**src/rtl/shervi_run_ctrl.sv**
```systemverilog
// Run controller for the SHER VI core: accepts an argument, pulses core reset,
// times the run until stop or budget expiry, and returns the result.
module shervi_run_ctrl #(
  parameter int unsigned           DATA_WIDTH = 16,
  parameter int unsigned           CNT_WIDTH  = 24,
  parameter logic [CNT_WIDTH-1:0]  MAX_CYCLES = 24'd1000000,
  parameter int unsigned           RST_CYCLES = 2
) (
  input  logic                  CLK,
  input  logic                  reset,
  input  logic                  req_valid,
  output logic                  req_ready,
  input  logic [DATA_WIDTH-1:0] req_arg,
  output logic [DATA_WIDTH-1:0] core_arg,
  output logic                  core_reset,
  input  logic [DATA_WIDTH-1:0] core_return,
  input  logic                  core_stop,
  output logic                  rsp_valid,
  input  logic                  rsp_ready,
  output logic [DATA_WIDTH-1:0] rsp_return,
  output logic [CNT_WIDTH-1:0]  rsp_cycles,
  output logic                  rsp_timeout,
  output logic                  busy
);

  typedef enum logic [1:0] {IDLE, HOLD, RUN, DONE} state_e;

  localparam int unsigned          HW        = (RST_CYCLES > 1) ? $clog2(RST_CYCLES) : 1;
  localparam logic [HW-1:0]        HOLD_LAST = HW'(RST_CYCLES - 1);
  localparam logic [CNT_WIDTH-1:0] CNT_LAST  = MAX_CYCLES - CNT_WIDTH'(1);

  state_e                  state_q, state_d;
  logic [HW-1:0]           hold_q, hold_d;
  logic [CNT_WIDTH-1:0]    cnt_q, cnt_d;
  logic [DATA_WIDTH-1:0]   arg_q, arg_d;
  logic [DATA_WIDTH-1:0]   ret_q, ret_d;
  logic [CNT_WIDTH-1:0]    cyc_q, cyc_d;
  logic                    to_q, to_d;

  always_ff @(posedge CLK or negedge reset) begin
    if (!reset) begin
      state_q <= IDLE;
      hold_q  <= '0;
      cnt_q   <= '0;
      arg_q   <= '0;
      ret_q   <= '0;
      cyc_q   <= '0;
      to_q    <= 1'b0;
    end else begin
      state_q <= state_d;
      hold_q  <= hold_d;
      cnt_q   <= cnt_d;
      arg_q   <= arg_d;
      ret_q   <= ret_d;
      cyc_q   <= cyc_d;
      to_q    <= to_d;
    end
  end

  always_comb begin
    state_d = state_q;
    hold_d  = hold_q;
    cnt_d   = cnt_q;
    arg_d   = arg_q;
    ret_d   = ret_q;
    cyc_d   = cyc_q;
    to_d    = to_q;
    unique case (state_q)
      IDLE: begin
        if (req_valid) begin
          arg_d   = req_arg;
          hold_d  = '0;
          state_d = HOLD;
        end
      end
      HOLD: begin
        if (hold_q == HOLD_LAST) begin
          cnt_d   = '0;
          state_d = RUN;
        end else begin
          hold_d = hold_q + HW'(1);
        end
      end
      RUN: begin
        // stop takes priority, so a stop in the last budget cycle reports MAX_CYCLES untimed-out
        if (core_stop) begin
          ret_d   = core_return;
          cyc_d   = cnt_q + CNT_WIDTH'(1);
          to_d    = 1'b0;
          state_d = DONE;
        end else if (cnt_q == CNT_LAST) begin
          ret_d   = core_return;
          cyc_d   = MAX_CYCLES;
          to_d    = 1'b1;
          state_d = DONE;
        end else begin
          cnt_d = cnt_q + CNT_WIDTH'(1);
        end
      end
      DONE: begin
        if (rsp_ready) state_d = IDLE;
      end
      default: state_d = IDLE;
    endcase
  end

  assign req_ready   = (state_q == IDLE);
  assign rsp_valid   = (state_q == DONE);
  assign busy        = (state_q != IDLE);
  assign core_reset  = (state_q != RUN);
  assign core_arg    = arg_q;
  assign rsp_return  = ret_q;
  assign rsp_cycles  = cyc_q;
  assign rsp_timeout = to_q;

endmodule

```
**config.mk**
```make
export PLATFORM = asap7
export DESIGN_NAME = shervi_run_ctrl
export DESIGN_NICKNAME = d
export VERILOG_FILES = /design/src/rtl/shervi_run_ctrl.sv
export SDC_FILE = /design/constraint.sdc
export NUM_CORES = 1
export LEC_CHECK = 0
export BUFFER_PORTS_ARGS = -buffer_cell BUFx2_ASAP7_75t_R
export CORE_ASPECT_RATIO = 1.75
export CORE_MARGIN = 1
export CORE_UTILIZATION = 50
export CORNER = TC
export DETAILED_ROUTE_END_ITERATION = 10
export PLACE_DENSITY = 0.78
export SYNTH_ARGS = -nofsm -noshare
export SYNTH_HDL_FRONTEND = slang
export SYNTH_SLANG_ARGS = --single-unit
```
**constraint.sdc**
```tcl
# times in ps, capacitances in fF
create_clock -name CLK -period 330 [get_ports CLK]
set_input_delay 33 -clock CLK [delete_from_list [all_inputs] [get_ports CLK]]
set_output_delay 33 -clock CLK [all_outputs]
set_load 1 [all_outputs]
```
# Word level (Yosys, flattened, before mapping)
# Cells that the tools add are included.
[totals] regBits=84 inputBits=37 out_inout_bits=61 word_cells=49
[op_classes] addsub=2 n_eq_ne=11 n_mux=19 n_reduce_logical=10
[op_table] cell="$mux 24" n=5
[op_table] cell="$pmux 24 s2" n=1
[op_table] cell="$mux 16" n=2
[op_table] cell="$add 24x1->24 const B" n=1
[op_table] cell="$eq 24x20->1 const B" n=1
[op_table] cell="$mux 2" n=5
[op_table] cell="$ne 2x2->1 const B" n=5
[op_table] cell="$pmux 2 s4" n=1
[op_table] cell="$reduce_and 4->1" n=2
[op_table] cell="$reduce_bool 2->1" n=4
[op_table] cell="$reduce_and 2->1" n=3
[op_table] cell="$eq 2x2->1 const B" n=2
[op_table] cell="$mux 1" n=4
[op_table] cell="$ne 3x3->1 const B" n=1
[op_table] cell="$eq 2x1->1 const B" n=1
[op_table] cell="$logic_not 2->1" n=1
[op_table] cell="$ne 2x1->1 const B" n=1
[op_table] cell="$pmux 1 s2" n=1
[op_table] cell="$add 1x1->1 const B" n=1

# Depth between registers and ports, before layout
# Gate-level depths: netlist of run 1.
[depth] depth_word=4 mapped_depth=8 ltp_nobuf=5

# Worst setup path before layout of run 1
# OpenSTA, ideal clock, no wires.
[synth_timing] path_kind="register -> register" from="reg cnt_q[1]" to="reg cnt_q[17]" setup_ps=28.1 arrival_time_ps=322.3 required_ps=301.9 path_slack_ps=-20.4 stages_incl_launch_ff=8 n_path_buf=2 period_less_slack_ps=350.4 path_cell_list="DFFASRHQNx1 -> OR5x1 -> BUFx3 -> OR4x1 -> BUFx3 -> OR4x1 -> OR3x1 -> OAI21x1"
[synth_via] elab_chain_len=4 elab_cells_between_ends=7 classes_between="add/sub: 1; eq/ne: 2; mux: 3; reduce/logical: 1"
[synth_rtl] item="start: declaration" line_no="34" source="logic [CNT_WIDTH-1:0] cnt_q, cnt_d;"
[synth_rtl] item="start signal: assignment" line_no="52" source="cnt_q <= cnt_d;"
[synth_rtl] item="$add 24x1->24" line_no="97" source="cnt_d = cnt_q + CNT_WIDTH'(1);"
[synth_rtl] item="$mux 24" line_no="91" source="end else if (cnt_q == CNT_LAST) begin"
[synth_rtl] item="$mux 24" line_no="86" source="if (core_stop) begin"
[synth_rtl] item="$pmux 24 s2" line_no="68" source="unique case (state_q)"
# Parallel ways exist; a longest one is shown, timed or not. The select of a mux whose other input is x is not followed.
# A chain may end at the register's enable or synchronous reset.

# Final worst setup path of run 1
[layout_timing] from="reg state_q[0]" to="out core_reset"
[layout_via] elab_chain_len=1
[layout_rtl] item="start: declaration" line_no="32" source="state_e state_q, state_d;"
[layout_rtl] item="start signal: assignment" line_no="50" source="state_q <= state_d;"
[layout_rtl] item="$ne 2x2->1" line_no="110" source="assign core_reset = (state_q != RUN);"
[layout_rtl] item="end: declaration" line_no="15" source="output logic core_reset,"
# Every way passes these cells.

==> results.yml, run 1 <==
worst_setup_path:
  critPathMaxStageDelay_ps: 67
  worst-endpoint-arrival_ps: 286
  critical_path_required_ps: 297
  critical_path.max_fanout: 37
  worst_path_max_delay_cell: "DFFASRHQNx1_ASAP7_75t_R"
  worstSetupPathType: "flip-flop to primary output"
  path_depth_of_the_worst_reg2reg_path: 7
  start_kind: "flip-flop"
  crit_chain: "BUFx3 > AND2x2 > BUFx5 > INVx1 > BUFx2"
  cp-end-kind: "primary output"
placement:
  dpl_cell_area_um2: 76.17
  post_placement_worst_setup_slack_ps: 19.15
  numPortBuffers: 97
  place_congestion: 0.5329
  hpwl_detailed_um: 975.9
worst_hold_path:
  min_path_cells: 3
  hold_path_class: "input port to flip-flop"
yosys:
  avgSynthCellArea_um2: 0.1464
  fraction_of_registers_with_async_set_or_reset_after_synthesis_pct: 100.0
  post-synth-top-count-cell: "DFFASRHQNx1_ASAP7_75t_R"
  yosys_warnings: 1
  post_synth_main_area_contributors: "DFFASRHQNx1_ASAP7_75t_R (52%), AO21x1_ASAP7_75t_R (6.4%), INVx1_ASAP7_75t_R (5.4%)"
  netlist_instances: 421
  ys_seq_elements: 84
  proportion_of_synthesized_chip_area_in_sequential_cells_pct: 51.67
  synth.cells.most_frequent: "DFFASRHQNx1_ASAP7_75t_R (84), INVx1_ASAP7_75t_R (76), AO21x1_ASAP7_75t_R (45)"
  synth.top_cell.area_share_pct: 51.67
  yosys.cell_types.count: 30
  synth_ff_type: "DFFASRHQNx1_ASAP7_75t_R"
  summed_instance_area_of_the_synthesized_netlist_um2: 61.63
  post-synth-top-area-cell: "DFFASRHQNx1_ASAP7_75t_R"
route:
  drc_errors: 0
  route.detailed.wl_per_inst_um: 1.797
  final_antenna_net_count: 0
  finalWirelength_um: 1389
  firstDrtPassIters: 4
  drt_iter0_drc: 168
  vias: 4930
  drt-vias-per-instance: 6.378
power_and_ir_drop:
  cellInternalPower_mw: 0.6801
  power.switching_fraction_pct: 39.59
  total_switching_power_mw: 0.4458
  power_density_mw_per_mm2: 13780
  static-leakage-power_nw: 58.24
  finalPower_mw: 1.126
  peakVddDrop_uv: 4518
  combPwrFrac_pct: 45.8
  seq_power_share_pct: 37.0
  share_clk_of_total_power_pct: 17.3
sta:
  max_slew_margin_pct: 38.51
  timing.fmax_mhz: 3133
  skew_ps: 6.142
  final_max_slew_viol_count: 0
  time_the_worst_path_needs_with_i_o_delays_and_setup_ps: 319.2
  worst-slew-pin-transition_ps: 196.8
  setup_viol: 0
  worst_slack_ps: 10.80
  grt_setup_unrepaired: "no"
  finalCritPeriodShare_pct: 96.73
  hold_violations: 0
die:
  core-area_um2: 121.2
  dieHeight_um: 16.69
  total_die_area_um2: 173.4
  rows: 54
  die_w_um: 10.39
  num_io_pins: 98
  initial_core_utilization_pct: 50.83
global_route:
  grt_start_max_net_pins: 85
  grt_pass1_wl_um: 2237
  via_count_of_the_first_global_routing_pass: 4645
  globalRouteOverflowTotal: 0
  global_route.usage.total_pct: 9.911
clock_network:
  cts.reportedPaths.clkPinSlew_ps: 29
  tritoncts: "done"
  cts_buffers: 9
  worstSkewPairLatency_ps: 67
  cts.htree.levels: 3
  cts_num_sinks: 84
  clock-root-buffer: "BUFx4_ASAP7_75t_R"
  cts.path.max_buffers: 2
layout:
  postLayoutCellArea_um2: 81.71
  antenna-diode-count: 0
  multi_input_comb_area_um2: 24.13
  design.final.nets: 697
  area_growth_pct: 32.58
  area_taken_by_flip_flops_and_latches_um2: 31.84
  fillers: 621
  fraction_of_final_layout_cells_sized_beyond_drive_strength_1_pct: 34.14
status:
  run_status: "complete, no violations"
run:
  drv_cap: 0
## metrics by stage
| step | util, % | std cells | hold WS (ps) | setup TNS (ps) |
|---|---|---|---|---|
| floorplan | - | 504 | 11.84 | -38.04 |
| CTS | 66.90 | 765 | 0.1087 | 0 |
| finish | 67.39 | 773 | 3.093 | 0 |
| detailed placement | 62.82 | 709 | 57.58 | 0 |
| global placement | 62.82 | 709 | 57.06 | 0 |
| global route | 67.39 | 773 | 0.02845 | 0 |
## routing by layer
metal / vias to the layer above / GRT usage (%) / part of all wire, % / wire length [um]
M7: - / 0 / 0 / 0
M6: 0 / 0 / 0 / 0
M2: 2678 / 19.73 / 32 / 440
M4: 78 / 2.307 / 8.6 / 119
M5: 0 / 3.416 / 4.8 / 66
M1: 1810 / - / - / -
M3: 364 / 22.50 / 55 / 762
## power by group through the flow
stage               logic (mW)  registers [mW]  clock network [mW]
detailed placement       0.499           0.424                   0
floorplan                0.346           0.423                   0
CTS                      0.509           0.416               0.196
global route             0.540           0.421               0.205
global placement         0.493           0.422                   0
finish                   0.515           0.416               0.194
## what timing repair did
item                       in CTS  in global routing
setup buffers                   0                  0
hold endpoints to repair       51                  8
resized for setup               2                  2
hold buffers                   40                  8
setup endpoints to repair       1                  1
## area by class of cell
type                       instances  share of cell area, %
sequential                        84                  38.97
timing repair buffer             175                  16.61
inverter                          76                  4.086
clock inverter                     6                  1.071
multi-input combinational        230                  29.53
tie                               84                  4.497
clock buffer                      10                  1.374
tap                              108                  3.854
## logic make-up (layout without fill, tap and decap cells)
| logic type | after synthesis | after routing | synth area share (%) |
|---|---|---|---|
| compound gates | 117 | 117 | 21.13 |
| xor+xnor | 11 | 11 | 2.886 |
| buf+inv | 106 | 267 | 9.108 |
| flops | 84 | 84 | 51.67 |
| other cells | 1 | 84 | 0.07097 |
| simple gates | 102 | 102 | 15.14 |
## cell usage in the layout (no fill, tap or decap), types with 16 or more instances in the layout
cell type / count
INVx1_ASAP7_75t_R: 75
NOR2x1_ASAP7_75t_R: 20
OAI21x1_ASAP7_75t_R: 16
DFFASRHQNx1_ASAP7_75t_R: 84
AO32x1_ASAP7_75t_R: 17
BUFx3_ASAP7_75t_R: 23
AND3x1_ASAP7_75t_R: 32
AO21x1_ASAP7_75t_R: 45
BUFx2_ASAP7_75t_R: 145
TIEHIx1_ASAP7_75t_R: 84
## sequential cells by signal, summed over array words and instances, names as in the netlist
| name | flops |
|---|---|
| rsp_return | 16 |
| cnt_q | 24 |
| rsp_timeout | 1 |
| rsp_cycles | 24 |
| core_arg | 16 |
| hold_q | 1 |
| state_q | 2 |
## worst max-delay path, delay by kind of cell (launching register included)
family | cells | cell delay (ps)
DFF | 1 | 67
and+or+nand+nor | 1 | 29
buffers and inverters | 4 | 116
## final timing paths
kind / slack [ps] / startpoint / to
worst max-delay path: 11 / state_q[0]$_DFFE_PN0P_ / core_reset
worst min-delay path: 3 / req_arg[1] / core_arg[1]$_DFFE_PN0P_
worst max register to register: 16 / cnt_q[12]$_DFFE_PN0P_ / rsp_cycles[12]$_DFFE_PN0P_
worst min register to register: 56 / rsp_cycles[14]$_DFFE_PN0P_ / rsp_cycles[14]$_DFFE_PN0P_
max in group asynchronous: 255 / reset / state_q[1]$_DFFE_PN0P_
min in group asynchronous: 5 / reset / cnt_q[18]$_DFFE_PN0P_
Power figures use the tool's default switching activity.
==> inputs of run 2 (changes only) <==
--- a/config.mk
+++ b/config.mk
@@ -10,6 +10,7 @@
 export CORE_MARGIN = 1
 export CORE_UTILIZATION = 50
 export CORNER = TC
+export CTS_BUF_LIST = BUFx2_ASAP7_75t_R BUFx4_ASAP7_75t_R BUFx8_ASAP7_75t_R
 export DETAILED_ROUTE_END_ITERATION = 10
 export PLACE_DENSITY = 0.78
 export SYNTH_ARGS = -nofsm -noshare
==> run 2 against run 1 <==
Highest routed layer unchanged. Non-clock buffer count did not move. Critical endpoint unchanged. Via count decreased by 0.22%. Sequential power about the same. Global-route usage about the same. Utilization shrank 0.12 points. Cell count unchanged. Hold slack got worse by 0.25 ps. Power fell by 0.99%.
==> results.yml, run 2 (same netlist as run 1, synthesis figures left out) <==
status:
  run_status: "complete, no violations"
die:
  core-area_um2: 121.2
  num_io_pins: 98
  rows: 54
  total_die_area_um2: 173.4
  dieHeight_um: 16.69
  die_w_um: 10.39
  initial_core_utilization_pct: 50.83
route:
  route.detailed.wl_per_inst_um: 1.805
  firstDrtPassIters: 5
  finalWirelength_um: 1395
  drt-vias-per-instance: 6.364
  vias: 4919
  drt_iter0_drc: 165
  final_antenna_net_count: 0
  drc_errors: 0
worst_hold_path:
  hold-path-endpoint: "core_arg[1]$_DFFE_PN0P_"
  min_path_cells: 3
  hold_path_class: "input port to flip-flop"
  hold_start: "req_arg[1]"
clock_network:
  worstSkewPairLatency_ps: 67
  cts.path.max_buffers: 2
  cts.reportedPaths.clkPinSlew_ps: 30
  cts_buffers: 9
  cts_num_sinks: 84
  clock-root-buffer: "BUFx4_ASAP7_75t_R"
  tritoncts: "done"
  cts.htree.levels: 3
sta:
  timing.fmax_mhz: 3134
  hold_violations: 0
  worst_slack_ps: 10.94
  skew_ps: 6.103
  time_the_worst_path_needs_with_i_o_delays_and_setup_ps: 319.1
  grt_setup_unrepaired: "no"
  setup_viol: 0
  finalCritPeriodShare_pct: 96.68
  max_slew_margin_pct: 39.97
  worst-slew-pin-transition_ps: 192.1
  final_max_slew_viol_count: 0
placement:
  hpwl_detailed_um: 975.9
  place_congestion: 0.5329
  numPortBuffers: 97
  post_placement_worst_setup_slack_ps: 19.15
worst_setup_path:
  critical_path.max_fanout: 37
  cp-end-kind: "primary output"
  setup.reg_to_reg.worst_slack_ps: 16
  critical_path_required_ps: 297
  worst_r2r_endpoint: "rsp_cycles[12]$_DFFE_PN0P_"
  worst-endpoint-arrival_ps: 286
  path_depth_of_the_worst_reg2reg_path: 7
  r2r_start: "cnt_q[12]$_DFFE_PN0P_"
  worst_setup_path_startpoint: "state_q[0]$_DFFE_PN0P_"
  worstSetupPathType: "flip-flop to primary output"
  start_kind: "flip-flop"
run:
  drv_cap: 0
power_and_ir_drop:
  peakVddDrop_uv: 4492
  finalPower_mw: 1.115
  power_density_mw_per_mm2: 13670
  static-leakage-power_nw: 57.98
layout:
  multi_input_comb_area_um2: 24.13
  antenna-diode-count: 0
  design.final.nets: 697
  layout.cells.most_common: "BUFx2_ASAP7_75t_R"
  area_growth_pct: 32.34
  fraction_of_final_layout_cells_sized_beyond_drive_strength_1_pct: 34.14
  final_cell_mix: "BUFx2_ASAP7_75t_R (145), DFFASRHQNx1_ASAP7_75t_R (84), TIEHIx1_ASAP7_75t_R (84), INVx1_ASAP7_75t_R (75), AO21x1_ASAP7_75t_R (45)"
  fillers: 621
  area_taken_by_flip_flops_and_latches_um2: 31.84
global_route:
  global_route.usage.total_pct: 9.956
  globalRouteOverflowTotal: 0
  grt_start_max_net_pins: 85
  via_count_of_the_first_global_routing_pass: 4665
  grt_pass1_wl_um: 2245
==> run 2: through the flow <==
| step | TNS (ps) | utilization (%) | cells | area [um^2] | hold slack [ps] |
|---|---|---|---|---|---|
| after floorplan | -38.04 | - | 504 | 65.32 | 11.84 |
| after global placement | 0 | 62.82 | 709 | 76.17 | 57.06 |
| after detailed placement | 0 | 62.82 | 709 | 76.17 | 57.58 |
| after CTS | 0 | 66.77 | 765 | 80.96 | 0.1093 |
| after global routing | 0 | 67.27 | 773 | 81.56 | 0.008958 |
| final | 0 | 67.27 | 773 | 81.56 | 2.838 |
==> run 2: layout make-up <==
class,count,area share [%]
clock inverter,7,1.144
timing repair buffer,175,16.64
multi-input combinational,230,29.59
sequential,84,39.04
tap,108,3.861
clock buffer,9,1.126
inverter,76,4.094
tie,84,4.505
==> run 2: worst max path at each step <==
stage                                 end  depth (start not counted)
global placement    cnt_q[17]$_DFFE_PN0P_                          6
detailed placement  cnt_q[17]$_DFFE_PN0P_                          6
CTS                            core_reset                          5
floorplan           cnt_q[17]$_DFFE_PN0P_                          7
finish                         core_reset                          5
global route                   core_reset                          5
==> run 2: metal layers <==
layer,vias up,part of all wire [%],routed length [um],GRT usage [%]
M7,-,0,0,0
M6,0,0,0,0
M5,0,4.7,66,3.393
M4,80,9.0,126,2.284
M3,375,55,768,22.76
M2,2654,31,433,19.70
M1,1810,-,-,-
==> run 2: critical path, stage by stage, from the launching register on <==
cell                     delay [ps]
DFFASRHQNx1_ASAP7_75t_R          67
BUFx3_ASAP7_75t_R                36
AND2x2_ASAP7_75t_R               28
BUFx5_ASAP7_75t_R                42
INVx1_ASAP7_75t_R                17
BUFx2_ASAP7_75t_R                21
==> run 2: where the power goes <==
group / switching [mW] / internal [mW] / leakage [nW]
Combinational: 0.277 / 0.239 / 42.7
Clock: 0.120 / 0.0626 / 1.98
Sequential: 0.0499 / 0.367 / 13.3
==> run 2: repair_timing <==
item	4_1_cts	5_1_grt
endpoints found under the setup margin	1	1
setup buffers	0	0
gates resized for setup	2	2
hold buffers	40	8
hold endpoints to repair	51	8
